[src/rtl/fixed_order_scheduler.sv]
// rtl/fixed_order_scheduler.sv - block sequencer for a single ChooseBestFixed chooser
//
// Feeds one block of BLOCK_SIZE samples into the chooser, keeps its enable
// running for LATENCY cycles after the last sample so its pipeline empties,
// captures the winning fixed-predictor order and holds it until the residual
// encoder acknowledges it. The chooser's enable and reset are owned here.
//
// Ports:
//   iClock, iReset      clock, asynchronous active-high reset
//   iStart              begin a block (IDLE only)
//   iSampleValid/iSample, oSampleReady   sample stream in
//   oCbfEnable/oCbfReset/oCbfSample      chooser control and data
//   iCbfBest            chooser result
//   oBest/oBestValid, iBestAck           captured order handshake
//   oBusy, oBlockCount  status
`timescale 1ns/1ps
module fixed_order_scheduler #(
    parameter int BLOCK_SIZE = 4096,
    parameter int LATENCY    = 8
) (
    input  logic               iClock,
    input  logic               iReset,
    input  logic               iStart,
    input  logic               iSampleValid,
    input  logic signed [15:0] iSample,
    output logic               oSampleReady,
    output logic               oCbfEnable,
    output logic               oCbfReset,
    output logic signed [15:0] oCbfSample,
    input  logic [2:0]         iCbfBest,
    output logic [2:0]         oBest,
    output logic               oBestValid,
    input  logic               iBestAck,
    output logic               oBusy,
    output logic [15:0]        oBlockCount
);

    localparam int CW = $clog2(BLOCK_SIZE) + 1;
    localparam int DW = $clog2(LATENCY + 1);
    localparam logic [CW-1:0] LAST_IDX   = CW'(BLOCK_SIZE - 1);
    localparam logic [DW-1:0] DRAIN_LOAD = DW'(LATENCY);

    typedef enum logic [1:0] {
        S_IDLE,
        S_FEED,
        S_DRAIN,
        S_HOLD
    } state_t;

    state_t             state_q, state_d;
    logic [CW-1:0]      count_q, count_d;
    logic [DW-1:0]      drain_q, drain_d;
    logic               ready_q, ready_d;
    logic               en_q, en_d;
    logic               cbf_rst_q, cbf_rst_d;
    logic signed [15:0] sample_q, sample_d;
    logic [2:0]         best_q, best_d;
    logic               valid_q, valid_d;
    logic               busy_q, busy_d;
    logic [15:0]        blocks_q, blocks_d;
    logic               accept;

    always_comb begin
        state_d  = state_q;
        count_d  = count_q;
        drain_d  = drain_q;
        sample_d = sample_q;
        best_d   = best_q;
        blocks_d = blocks_q;
        en_d     = 1'b0;
        accept   = 1'b0;

        case (state_q)
            S_IDLE: begin
                if (iStart) begin
                    state_d = S_FEED;
                    count_d = '0;
                end
            end
            S_FEED: begin
                accept = iSampleValid & ready_q;
                if (accept) begin
                    sample_d = iSample;
                    en_d     = 1'b1;
                    count_d  = count_q + 1'b1;
                    if (count_q == LAST_IDX) begin
                        state_d = S_DRAIN;
                        // The first DRAIN cycle still carries the final
                        // sample's enable; LATENCY pure drain enables follow.
                        drain_d = DRAIN_LOAD;
                    end
                end
            end
            S_DRAIN: begin
                if (drain_q == '0) begin
                    // Chooser output is valid in the last drain-enable cycle.
                    best_d   = iCbfBest;
                    blocks_d = blocks_q + 16'd1;
                    state_d  = S_HOLD;
                end else begin
                    drain_d = drain_q - 1'b1;
                    en_d    = 1'b1;
                end
            end
            S_HOLD: begin
                if (iBestAck) begin
                    state_d = S_IDLE;
                end
            end
            default: state_d = S_IDLE;
        endcase

        // Remaining outputs are pure functions of the next state, registered.
        ready_d   = (state_d == S_FEED);
        cbf_rst_d = (state_d == S_IDLE);
        valid_d   = (state_d == S_HOLD);
        busy_d    = (state_d != S_IDLE);
    end

    always_ff @(posedge iClock or posedge iReset) begin
        if (iReset) begin
            state_q   <= S_IDLE;
            count_q   <= '0;
            drain_q   <= '0;
            ready_q   <= 1'b0;
            en_q      <= 1'b0;
            cbf_rst_q <= 1'b1;
            sample_q  <= '0;
            best_q    <= '0;
            valid_q   <= 1'b0;
            busy_q    <= 1'b0;
            blocks_q  <= '0;
        end else begin
            state_q   <= state_d;
            count_q   <= count_d;
            drain_q   <= drain_d;
            ready_q   <= ready_d;
            en_q      <= en_d;
            cbf_rst_q <= cbf_rst_d;
            sample_q  <= sample_d;
            best_q    <= best_d;
            valid_q   <= valid_d;
            busy_q    <= busy_d;
            blocks_q  <= blocks_d;
        end
    end

    assign oSampleReady = ready_q;
    assign oCbfEnable   = en_q;
    assign oCbfReset    = cbf_rst_q;
    assign oCbfSample   = sample_q;
    assign oBest        = best_q;
    assign oBestValid   = valid_q;
    assign oBusy        = busy_q;
    assign oBlockCount  = blocks_q;

endmodule

[config.mk]
export PLATFORM = asap7
export DESIGN_NAME = fixed_order_scheduler
export DESIGN_NICKNAME = d
export VERILOG_FILES = /design/src/rtl/fixed_order_scheduler.sv
export SDC_FILE = /design/constraint.sdc
export NUM_CORES = 1
export LEC_CHECK = 0
export BUFFER_PORTS_ARGS = -buffer_cell BUFx2_ASAP7_75t_R
export CORE_UTILIZATION = 35
export CORNER = TC
export CTS_CLUSTER_DIAMETER = 50
export CTS_CLUSTER_SIZE = 25
export DETAILED_ROUTE_END_ITERATION = 7
export PLACE_DENSITY = 0.68
export SYNTH_ARGS = -nofsm -noshare
export SYNTH_HDL_FRONTEND = slang
export SYNTH_SLANG_ARGS = --single-unit
[constraint.sdc]
# times in ps, capacitances in fF
create_clock -name iClock -period 800 [get_ports iClock]
set_input_delay 200 -clock iClock [delete_from_list [all_inputs] [get_ports iClock]]
set_output_delay 200 -clock iClock [all_outputs]
set_load 1 [all_outputs]
[asap7_excerpts/config.mk]
# Excerpt of asap7/config.mk
# The design's config.mk overrides what is set with ?=.
export DONT_USE_CELLS          = *x1p*_ASAP7* *xp*_ASAP7*
export DONT_USE_CELLS          += SDF* ICG*
export PLACE_DENSITY ?= 0.60
export MIN_ROUTING_LAYER       ?= M2
export MIN_CLK_ROUTING_LAYER   ?= M4
export MAX_ROUTING_LAYER       ?= M7
[asap7_excerpts/tech.lef]
# Excerpt of asap7/lef/asap7_tech_1x_201209.lef
LAYER M1
  TYPE ROUTING ;
  DIRECTION VERTICAL ;
  PITCH 0.036 ;
  WIDTH 0.018 ;
END M1
LAYER M2
  TYPE ROUTING ;
  DIRECTION HORIZONTAL ;
  WIDTH 0.018 ;
  PITCH 0.045 0.036 ;
END M2
LAYER M3
  TYPE ROUTING ;
  DIRECTION VERTICAL ;
  PITCH 0.036 ;
  WIDTH 0.018 ;
END M3
LAYER M4
  TYPE ROUTING ;
  DIRECTION HORIZONTAL ;
  PITCH 0.048 ;
  WIDTH 0.024 ;
END M4
LAYER M5
  TYPE ROUTING ;
  DIRECTION VERTICAL ;
  PITCH 0.048 ;
  WIDTH 0.024 ;
END M5
LAYER M6
  TYPE ROUTING ;
  DIRECTION HORIZONTAL ;
  PITCH 0.064 ;
  WIDTH 0.032 ;
END M6
LAYER M7
  TYPE ROUTING ;
  DIRECTION VERTICAL ;
  PITCH 0.064 ;
  WIDTH 0.032 ;
  TYPE ROUTING ;
  DIRECTION VERTICAL ;
END M7
# Excerpt of asap7/lef/asap7sc7p5t_28_R_1x_220121a.lef
SITE asap7sc7p5t
  CLASS CORE ;
  SIZE 0.054 BY 0.270 ;
END asap7sc7p5t
[asap7_excerpts/setRC.tcl]
# Excerpt of asap7/setRC.tcl
# kohm/um and fF/um, for estimates until the routed wires are extracted.
set_layer_rc -layer M2 -resistance 4.62311E-02 -capacitance 1.84542E-01
set_layer_rc -layer M3 -resistance 3.63251E-02 -capacitance 1.53955E-01
set_layer_rc -layer M4 -resistance 2.03083E-02 -capacitance 1.89434E-01
set_layer_rc -layer M5 -resistance 1.93005E-02 -capacitance 1.71593E-01
set_layer_rc -layer M6 -resistance 1.18619E-02 -capacitance 1.76146E-01
set_layer_rc -layer M7 -resistance 1.25311E-02 -capacitance 1.47030E-01
set_wire_rc -signal -resistance 3.23151E-02 -capacitance 1.73323E-01
set_wire_rc -clock -resistance 5.13971E-02 -capacitance 1.44549E-01
[asap7_excerpts/cells.lib]
/* Parts of the Liberty data used for synthesis and timing (excerpt, values as in the source). It
   holds, for a selection of cell families, the type with the most total area after synthesis of run
   1. It also covers part of the worst setup path after layout of run 1. Delay tables are given for
   some arcs of that path. Further tables are examples, with their first few index points only. All
   files have the units and conditions of the first. Everything else is left out. */
/* asap7/lib/NLDM/asap7sc7p5t_INVBUF_RVT_TT_nldm_220122.lib.gz */
library (asap7sc7p5t_INVBUF_RVT_TT_nldm_211120) {
  delay_model : table_lookup;
  capacitive_load_unit (1,ff);
  leakage_power_unit : "1pW";
  time_unit : "1ps";
  voltage_unit : "1V";
  nom_temperature : 25;
  nom_voltage : 0.7;
  operating_conditions (PVT_0P7V_25C) {
    process : 1;
    temperature : 25;
    voltage : 0.7;
  }
  lu_table_template (delay_template_7x7_x1) {
    variable_1 : input_net_transition;
    variable_2 : total_output_net_capacitance;
  }
  power_lut_template (power_template_7x7_x1) {
    variable_1 : input_transition_time;
    variable_2 : total_output_net_capacitance;
  }
  cell (BUFx2_ASAP7_75t_R) {
    area : 0.0729;
    pin (Y) {
      direction : output;
      function : "A";
      max_capacitance : 92.16;
      timing () {
        related_pin : "A";
        timing_sense : positive_unate;
        timing_type : combinational;
        cell_rise (delay_template_7x7_x1) {
          index_1 ("5, 10, 20, 40, 80, 160, 320");
          index_2 ("1.44, 2.88, 5.76, 11.52, 23.04, 46.08, 92.16");
          values ( \
            "17.1391, 20.4947, 26.5415, 38.1179, 60.9729, 106.576, 197.685", \
            "18.9382, 22.2233, 28.3809, 39.8884, 62.7182, 108.327, 199.436", \
            "22.2077, 25.515, 31.5351, 43.0399, 65.9169, 111.526, 202.637", \
            "27.6291, 31.04, 37.1229, 48.6769, 71.4952, 117.088, 208.215", \
            "34.9755, 38.488, 44.615, 56.2311, 79.1033, 124.755, 215.846", \
            "44.65, 48.4698, 54.6971, 66.3408, 89.2373, 135.164, 226.117", \
            "56.8816, 61.3067, 67.9985, 79.7046, 102.412, 148.057, 239.265" \
          );
        }
      }
    }
    pin (A) {
      direction : input;
      capacitance : 0.534279;
    }
  }
  cell (INVx1_ASAP7_75t_R) {
    area : 0.04374;
    leakage_power () {
      value : 51.1588;
    }
    pin (Y) {
      direction : output;
      function : "!A";
      max_capacitance : 46.08;
      timing () {
        related_pin : "A";
        timing_sense : negative_unate;
        timing_type : combinational;
        cell_rise (delay_template_7x7_x1) {
          index_1 ("5, 10, 20, 40, 80, 160, 320");
          index_2 ("0.72, 1.44, 2.88, 5.76, 11.52, 23.04, 46.08");
          values ( \
            "6.90715, 9.84125, 15.5755, 26.9756, 49.6911, 95.0852, 185.841", \
            "8.69936, 11.6159, 17.3129, 28.738, 51.4415, 96.774, 187.526", \
            "11.5932, 15.2686, 21.1646, 32.4575, 55.0418, 100.506, 191.151", \
            "15.6899, 20.6986, 28.2361, 39.9619, 62.513, 107.798, 198.791", \
            "21.0838, 28.1233, 38.7407, 54.3196, 77.9532, 123.03, 213.516", \
            "28.5652, 38.3047, 53.061, 74.7708, 106.1, 154.007, 243.749", \
            "38.8422, 52.0426, 72.259, 102.852, 146.785, 210.057, 305.864" \
          );
        }
      }
      internal_power () {
        related_pin : "A";
        rise_power (power_template_7x7_x1) {
          index_1 ("5, 10, 20");
          index_2 ("0.72, 1.44");
          values ( \
            "0.121576, 0.124757", \
            "0.116237, 0.119238", \
            "0.114365, 0.116262" \
          );
        }
      }
    }
    pin (A) {
      direction : input;
      capacitance : 0.619928;
    }
  }
}
/* asap7/lib/NLDM/asap7sc7p5t_OA_RVT_TT_nldm_211120.lib.gz */
library (asap7sc7p5t_OA_RVT_TT_nldm_211120) {
  cell (OA21x2_ASAP7_75t_R) {
    area : 0.10206;
    leakage_power () {
      value : 177.822;
    }
    pin (Y) {
      direction : output;
      function : "(A1 * B) + (A2 * B)";
      max_capacitance : 92.16;
    }
    pin (A1) {
      direction : input;
      capacitance : 0.554684;
    }
    pin (A2) {
      direction : input;
      capacitance : 0.584891;
    }
    pin (B) {
      direction : input;
      capacitance : 0.572654;
    }
  }
}
/* asap7/lib/NLDM/asap7sc7p5t_SEQ_RVT_TT_nldm_220123.lib */
library (asap7sc7p5t_SEQ_RVT_TT_nldm_220123) {
  power_lut_template (passive_power_template_7x1) {
    variable_1 : input_transition_time;
  }
  cell (DFFASRHQNx1_ASAP7_75t_R) {
    area : 0.37908;
    leakage_power () {
      value : 288.555;
    }
    pin (QN) {
      direction : output;
      function : "IQN";
      max_capacitance : 46.08;
    }
    pin (CLK) {
      direction : input;
      capacitance : 0.462899;
      internal_power () {
        when : "(!D * !RESETN * !SETN * !QN)";
        rise_power (passive_power_template_7x1) {
          index_1 ("5, 10, 20");
          values ( \
            "0.267014, 0.264108, 0.259228" \
          );
        }
      }
    }
    pin (D) {
      direction : input;
      capacitance : 0.561679;
    }
    pin (RESETN) {
      direction : input;
      capacitance : 0.73979;
    }
    pin (SETN) {
      direction : input;
      capacitance : 1.07945;
    }
    ff (IQN,IQNN) {
      clear : "!SETN";
      clocked_on : "CLK";
      next_state : "!D";
      preset : "!RESETN";
    }
  }
}
/* asap7/lib/NLDM/asap7sc7p5t_SIMPLE_RVT_TT_nldm_211120.lib.gz */
library (asap7sc7p5t_SIMPLE_RVT_TT_nldm_211120) {
  lu_table_template (delay_template_7x7_x1) {
    variable_1 : input_net_transition;
    variable_2 : total_output_net_capacitance;
  }
  cell (OR2x2_ASAP7_75t_R) {
    area : 0.08748;
    leakage_power () {
      value : 150.186;
    }
    pin (Y) {
      direction : output;
      function : "(A) + (B)";
      max_capacitance : 92.16;
    }
    pin (A) {
      direction : input;
      capacitance : 0.506717;
    }
    pin (B) {
      direction : input;
      capacitance : 0.520764;
    }
  }
  cell (OR4x1_ASAP7_75t_R) {
    area : 0.10206;
    pin (Y) {
      direction : output;
      function : "(A) + (B) + (C) + (D)";
      max_capacitance : 46.08;
      timing () {
        related_pin : "D";
        timing_sense : positive_unate;
        timing_type : combinational;
        cell_fall (delay_template_7x7_x1) {
          index_1 ("5, 10, 20, 40, 80, 160, 320");
          index_2 ("0.72, 1.44, 2.88, 5.76, 11.52, 23.04, 46.08");
          values ( \
            "36.674, 40.7448, 47.3437, 58.3922, 78.1093, 115.792, 190.54", \
            "37.6846, 41.7428, 48.3407, 59.393, 79.099, 116.809, 191.546", \
            "39.549, 43.6281, 50.2253, 61.2706, 80.98, 118.685, 193.412", \
            "42.9612, 47.0284, 53.5922, 64.6341, 84.3385, 122.039, 196.768", \
            "47.8582, 52.0525, 58.8766, 70.0989, 89.9795, 127.712, 202.461", \
            "54.7942, 59.236, 66.3184, 77.8726, 98.0583, 136.125, 210.858", \
            "65.7483, 70.5089, 78.165, 90.1969, 110.737, 148.931, 224.166" \
          );
        }
      }
    }
    pin (A) {
      direction : input;
      capacitance : 0.596175;
    }
    pin (B) {
      direction : input;
      capacitance : 0.551855;
    }
    pin (C) {
      direction : input;
      capacitance : 0.547777;
    }
    pin (D) {
      direction : input;
      capacitance : 0.567232;
    }
  }
  cell (XNOR2x2_ASAP7_75t_R) {
    area : 0.16038;
    leakage_power () {
      value : 236.537;
    }
    pin (Y) {
      direction : output;
      function : "(A * B) + (!A * !B)";
      max_capacitance : 92.16;
    }
    pin (A) {
      direction : input;
      capacitance : 0.972655;
    }
    pin (B) {
      direction : input;
      capacitance : 0.940348;
    }
  }
}
The excerpt's cells in the synthesized netlist of run 1
Instances and area: DFFASRHQNx1 (count 59, total area 22.366 um^2); INVx1 (count 52, total area 2.274 um^2); OA21x2 (count 22, total area 2.245 um^2); XNOR2x2 (count 14, total area 2.245 um^2); OR2x2 (count 22, total area 1.925 um^2); OR4x1 (count 12, total area 1.225 um^2); BUFx2 (count 6, total area 0.437 um^2); types not in the excerpt (22) (count 88, total area 8.821 um^2); total (count 275, total area 41.538 um^2).

Slew, load and delay along the final worst setup path of run 1
Extracted parasitics: loads include the wires, and delays are computed at the effective capacitance, not at the whole load.

Kind: in2reg. Arrival at the input port: 200.0 ps.

Arc by arc: BUFx2 (pins A->Y, edge in and out rise->rise, wire delay to the input 0.0 ps, input transition 0.1 ps, output load 2.00 fF, cell delay 16.6 ps); INVx1 (pins A->Y, edge in and out rise->fall, wire delay to the input 0.2 ps, input transition 13.3 ps, output load 0.60 fF, cell delay 8.0 ps); OR4x1 (pins D->Y, edge in and out fall->fall, wire delay to the input 0.0 ps, input transition 7.7 ps, output load 20.81 fF, cell delay 105.3 ps); INVx1 (pins A->Y, edge in and out fall->rise, wire delay to the input 7.8 ps, input transition 161.0 ps, output load 12.75 fF, cell delay 110.4 ps); OA21x2 (pins A2->Y, edge in and out rise->rise, wire delay to the input 3.2 ps, input transition 143.8 ps, output load 0.83 fF, cell delay 43.4 ps).

Arrival time: 495.1 ps. Data required time: 841.4 ps. Slack: 346.3 ps.

==> results of run 1 <==
-- synth_stat cells --
| cell | n |
|---|---|
| NOR3x1 | 1 |
| AOI21x1 | 1 |
| AND5x1 | 1 |
| AO32x1 | 1 |
| OR3x1 | 14 |
| XNOR2x1 | 2 |
| AND2x2 | 7 |
| BUFx2 | 6 |
| OAI22x1 | 1 |
| AND3x1 | 8 |
| DFFASRHQNx1 | 59 |
| NOR2x1 | 7 |
| XOR2x2 | 2 |
| OA211x2 | 2 |
| INVx1 | 52 |
| AO21x1 | 7 |
| BUFx3 | 3 |
| OR2x2 | 22 |
| AND4x1 | 2 |
| INVx2 | 1 |
| TIEHIx1 | 1 |
| OAI21x1 | 11 |
| OA21x2 | 22 |
| AOI211x1 | 1 |
| XNOR2x2 | 14 |
| NAND3x1 | 1 |
| OR4x1 | 12 |
| NAND2x1 | 11 |
| OR5x1 | 3 |
-- sequential cells by signal, summed over array words and instances, names as in the netlist --
name and count:
oBestValid 1, oSampleReady 1, oCbfSample 16, oBlockCount 16, oCbfEnable 1, count_q 13, oBusy 1, state_q 2
oCbfReset 1, drain_q 4, oBest 3
-- critical path, delay by kind of cell --
kind	cells	cell delay, ps
AO/OA/AOI/OAI	1	43
buffers and inverters	3	135
AND/OR/NAND/NOR	1	105
-- routing by layer --
metal	routed length [um]	vias up
M6	0	0
M1	-	1064
M7	0	-
M4	58	54
M2	294	1537
M5	50	0
M3	324	133
-- power groups by stage --
| stage | combinational (W) | sequential (W) | clock [W] |
|---|---|---|---|
| global placement | 0.000107 | 0.000123 | 0 |
| CTS | 0.000109 | 0.000122 | 0.0000715 |
| detailed placement | 0.000109 | 0.000124 | 0 |
| global route | 0.000115 | 0.000123 | 0.0000741 |
| floorplan | 0.0000858 | 0.000119 | 0 |
| finish | 0.000108 | 0.000121 | 0.0000703 |
-- cell type report --
class,count,area [um^2]
tie,59,2.58
timing repair buffer,63,4.59
clock buffer,13,1.57
inverter,53,2.35
clock inverter,3,0.219
sequential,59,22.4
multi-input combinational,153,16.1
tap,80,2.33
fill,634,65.1
-- cells by family after synthesis --
kind of cell | count (synthesis) | share of synthesized area
compound gates | 46 | 0.119
xor+xnor | 18 | 0.0702
simple gates | 89 | 0.199
other cells | 1 | 0.00105
buf+inv | 62 | 0.0730
flops | 59 | 0.538
-- path summary, 6_finish.rpt --
path,to,slack (ps),depth (start not counted)
max,oCbfSample[11],346,5
min,oBlockCount[15],65,2
max reg2reg,oCbfSample[11],364,4
min reg2reg,oBlockCount[15],65,2
max in group asynchronous,oCbfReset,511,2
min in group asynchronous,oCbfSample[2],194,2
-- stage by stage --
stage | hold slack (ps) | area, um^2
after floorplan | 62.2 | 44.1
after global placement | 65.3 | 50.3
final | 65.3 | 52.1
after global routing | 67.1 | 52.1
after detailed placement | 65.8 | 50.3
after CTS | 65.6 | 52.1
==> results by group, run 1 <==
Run
  – # Max-Cap Violations: 0

Cells and area
  – N_diodes: 0
  – Fin util: 0.445
  – Layout area overhead: 25.4%
  – Finished Layout Cells: 483
  – Fin nets: 422
  – Most frequent cells in the layout: BUFx2 (64), DFFASRHQNx1 (59), TIEHIx1 (59)
  – Commonest non-fill, non-tap cell in the layout: BUFx2
  – Layout cell share with drive strength beyond 1: 0.372

Power and ir drop
  – Power consumption: 0.000300 W
  – Worst vdd ir: 2.34 mV
  – Pwr dens: 5750 mW/mm^2
  – Sw Share: 0.342
  – Power share of the combinational group: 0.361
  – Clk pwr share: 0.235
  – Switch Pwr: 0.000102 W
  – Flop pwr share: 0.405
  – P_int: 0.000197 W
  – Leak: 36.2 nW

GRT
  – All-Layer GR Usage: 0.0555
  – GRT Max-Usage Layer: M2
  – M4 Use GR: 0.0173
  – Global-route wire length before repair: 1180 um
  – Vias in the first global route: 2628
  – Overflow after GRT: 0
  – M3 Usage GRT: 0.0972
  – M2 Use GR: 0.125
  – Largest net degree at the start of global routing: 60

Synth
  – Post-synth top area share: 0.538
  – Post-Synthesis Cells: 275
  – Syn_area_per_cell: 0.151 um^2
  – YS warnings: 1
  – Area contributors post-synth: DFFASRHQNx1 (54%), INVx1 (5.5%), OA21x2 (5.4%)
  – Seq cells post-synth: 59
  – Synth area leader: DFFASRHQNx1
  – Yosys cell types: 29
  – Netlist Area Pre-Place: 41.5 um^2
  – Post-synthesis sequential area ratio: 0.538

Clocking
  – CTS tree: built
  – Worst-path clk slew: 20 ps
  – Post_cts resized: 0
  – Maximum clock insertion buffer count: 2
  – Clock Tree Root: BUFx4
  – Clock Sinks: 59
  – Postcts setup bufs: 0
  – Hold buffers post-CTS: 0
  – CTS H-tree depth: 3
  – Worst skew pair latency: 62 ps
  – Cts bufs inserted: 9

Route
  – Via-per-instance ratio: 5.77
  – DR WL/cell: 1.51 um
  – DRT Pass-1 Iters: 3
  – Initial DRC Count: 58
  – Total Routed Length: 729 um
  – Antenna Nets Post-Route: 0
  – Total vias in the final route: 2788
  – Detailed-route DRC error count: 0

Placement
  – Placed insts: 467
  – RePlAce Congestion: 0.524
  – DP HPWL: 520 um
  – Pre-CTS setup slack: 289 ps
  – I/O Buffers: 63

Worst hold path
  – Hold crit path type: reg -> reg
  – HP Start: oBlockCount[15]

Critical path
  – CP arrival: 495 ps
  – CP required: 841 ps
  – Startpoint Class: input pin
  – Worst path slowest cell: INVx1
  – Worst setup EP type: register
  – Critical R2R Launch: state_q[1]
  – CP Launch Point: iSampleValid
  – Worst-path fanout max: 28
  – Most frequent CP cell: INVx1
  – Critical path type: in -> reg
  – Crit-path cells: BUFx2 > INVx1 > OR4x1 > INVx1 > OA21x2
  – Worst path max stage delay: 110 ps

STA
  – Tcrit/Tclk final: 0.567
  – Slew Viols, Final: 0
  – Max Freq: 2200 MHz
  – Max-slew headroom: 0.178
  – Worst Tran Pin Value: 263 ps
  – Final setup fails: 0
  – Setup TNS Final: 0 ps
  – Clock Skew: 3.89 ps
  – Final min period: 454 ps
  – RSZ-0062 raised after global routing: false
  – Final hold viol count: 0
  – Final worst setup slack: 346 ps

Floorplanning
  – Core box area: 117 um^2
  – Die area: 166 um^2
  – # rows: 40
  – Starting density of the core: 0.354
  – Die Ht: 12.9 um
  – Die W: 12.9 um
  – Io pins: 64

Run status
  – Status: finished, final reports clean
No activity file was read; power rests on OpenSTA's default activity.
==> run 2, diff against run 1 <==
--- a/config.mk
+++ b/config.mk
@@ -11,7 +11,7 @@
 export CTS_CLUSTER_DIAMETER = 50
 export CTS_CLUSTER_SIZE = 25
 export DETAILED_ROUTE_END_ITERATION = 7
-export PLACE_DENSITY = 0.68
+export PLACE_DENSITY = 0.7
 export SYNTH_ARGS = -nofsm -noshare
 export SYNTH_HDL_FRONTEND = slang
 export SYNTH_SLANG_ARGS = --single-unit
==> constraint.sdc (replaced) <==
# times in ps, capacitances in fF
create_clock -name iClock -period 410 [get_ports iClock]
set_input_delay 102.5 -clock iClock [delete_from_list [all_inputs] [get_ports iClock]]
set_output_delay 102.5 -clock iClock [all_outputs]
set_load 1 [all_outputs]
==> results by group, run 2 (same netlist as run 1, synthesis figures left out) <==
Critical path
  – Crit-path cells: INVx2 > OR4x1 > OR5x1 > OR5x1 > XNOR2x1
  – Worst setup EP type: register
  – Reg2Reg Setup Slack: 98 ps (-266 ps)
  – Worst path max stage delay: 89 ps (-21 ps)
  – Most frequent CP cell: OR5x1
  – Reg2Reg Depth: 5 (+1)
  – Delay-heaviest family, CP: simple AND/OR/NAND/NOR gates
  – CP required: 452 ps (-390 ps)
  – Startpoint Class: register
  – Reg-to-reg endpoint: oBlockCount[15]
  – Worst Path Buf+Inv: 1 (-2)
  – CP arrival: 354 ps (-141 ps)
  – Critical R2R Launch: state_q[0]
  – Worst path slowest cell: DFFASRHQNx1
  – Worst-path fanout max: 8 (-71%)
  – Critical path type: reg -> reg

Worst hold path
  – Hold Path Depth: 2 (unchanged)
  – HP Start: iCbfBest[1]
  – Hold crit path type: in -> reg
  – Hold Path Sink: oBest[1]

Floorplanning
  – Die W: 12.9 um (unchanged)
  – # rows: 40 (unchanged)
  – Core box area: 117 um^2 (unchanged)
  – Die Ht: 12.9 um (unchanged)
  – Die area: 166 um^2 (unchanged)
  – Starting density of the core: 0.354 (unchanged)
  – Io pins: 64 (unchanged)

GRT
  – All-Layer GR Usage: 0.0563 (+0.000876)
  – Overflow after GRT: 0 (unchanged)
  – Vias in the first global route: 2679 (+1.9%)
  – Global-route wire length before repair: 1210 um (+2.4%)
  – Largest net degree at the start of global routing: 38 (-37%)

STA
  – Tcrit/Tclk final: 0.761
  – Worst Tran Pin Value: 167 ps (-95.6 ps)
  – Hold WS: 62.8 ps (-2.51 ps)
  – Setup TNS Final: 0 ps (unchanged)
  – Slew Viols, Final: 0 (unchanged)
  – Final hold viol count: 0 (unchanged)
  – Clock Skew: 3.84 ps (-0.0450 ps)
  – Max Freq: 3210 MHz
  – Final setup fails: 0 (unchanged)
  – Final min period: 312 ps
  – RSZ-0062 raised after global routing: false
  – Max-slew headroom: 0.477 (+0.299)

Cells and area
  – Most frequent cells in the layout: BUFx2 (65), DFFASRHQNx1 (59), TIEHIx1 (59)
  – Commonest non-fill, non-tap cell in the layout: BUFx2
  – Layout area overhead: 27.5%
  – Layout cell share with drive strength beyond 1: 0.383 (+0.0107)
  – Fin nets: 429 (+1.7%)
  – Finished Layout Cells: 490 (+1.4%)
  – N_diodes: 0 (unchanged)
  – Final Cell Area: 53.0 um^2 (+1.6%)

Placement
  – DP HPWL: 563 um (+8.3%)
  – I/O Buffers: 63 (unchanged)
  – RePlAce Congestion: 0.547 (+4.3%)
  – Placed insts: 474 (+1.5%)
  – Cell Area, Placed: 51.0 um^2 (+1.3%)

Route
  – Total vias in the final route: 2828 (+1.4%)
  – Antenna Nets Post-Route: 0 (unchanged)
  – Detailed-route DRC error count: 0 (unchanged)
  – M4 wire len: 66 um (+14%)
  – DR WL/cell: 1.53 um (+1.1%)
  – DRT Pass-1 Iters: 3 (unchanged)
  – Total Routed Length: 748 um (+2.6%)
  – WL M2: 310 um (+5.4%)
  – M3 wire len: 337 um (+4.0%)
  – Initial DRC Count: 74 (+28%)
  – Via-per-instance ratio: 5.77 (about the same)

Clocking
  – Clock Tree Root: BUFx4
  – Hold buffers post-CTS: 0 (unchanged)
  – Worst skew pair latency: 60 ps (about the same)
  – Worst-path clk slew: 20 ps (about the same)
  – Clock Sinks: 59 (unchanged)
  – Post_cts resized: 0 (unchanged)
  – Maximum clock insertion buffer count: 2 (unchanged)
  – CTS tree: built
  – CTS H-tree depth: 3 (unchanged)
  – Cts bufs inserted: 9 (unchanged)
  – Postcts setup bufs: 0 (unchanged)

Power and ir drop
  – Worst vdd ir: 4.45 mV (+90%)
  – Leak: 37.6 nW (+3.9%)
  – Pwr dens: 11300 mW/mm^2 (+97%)
  – Power consumption: 0.000600 W (+100%)

Run status
  – Status: finished, final reports clean

Run
  – # Max-Cap Violations: 0 (unchanged)
## run 2: cell types whose count changed in the layout (fill, tap and decap cells not counted), sizes merged
| cell | previous run | this run |
|---|---|---|
| INV | 56 | 53 |
| BUF | 76 | 86 |
## run 2: area by class of cell
type,instances,area [um^2]
clock buffer,16,1.97
timing repair buffer,70,5.26
fill,593,64.3
tap,80,2.33
sequential,59,22.4
multi-input combinational,153,16.1
tie,59,2.58
inverter,53,2.35
## run 2: worst reg2reg max path: stages (launching register included)
cell,delay (ps)
DFFASRHQNx1,89
INVx2,33
OR4x1,42
OR5x1,59
OR5x1,58
XNOR2x1,14
## run 2: worst max-delay path by stage
| stage | from | end | slack [ps] | cells after the start |
|---|---|---|---|---|
| finish | state_q[0] | oBlockCount[15] | 98 | 5 |
| global route | state_q[0] | oBlockCount[15] | 87 | 5 |
| CTS | state_q[0] | oBlockCount[15] | 98 | 5 |
| detailed placement | iSampleValid | count_q[2] | 86 | 7 |
| global placement | iSampleValid | count_q[2] | 89 | 7 |
| floorplan | iReset | oCbfReset | 81 | 1 |
## run 2: layer usage
metal,GRT usage,vias up,part of all wire
M1,-,1078,-
M2,0.132,1582,0.41
M3,0.100,125,0.45
M4,0.0221,43,0.088
M5,0.0256,0,0.045
M6,0,0,0
M7,0,-,0
## run 2: power breakdown
group / switching [W] / internal (W) / leakage, nW / total (W)
combinational: 0.000106 / 0.000114 / 25.6 / 0.000220
clock: 0.0000578 / 0.0000864 / 2.47 / 0.000144
sequential: 0.0000318 / 0.000204 / 9.51 / 0.000235
## run 2: metrics by stage
step | utilization | setup slack [ps]
after floorplan | - | 81.3
after global placement | 0.435 | 88.8
after detailed placement | 0.435 | 86.3
after CTS | 0.452 | 97.9
after global routing | 0.452 | 87.3
final | 0.452 | 98.0
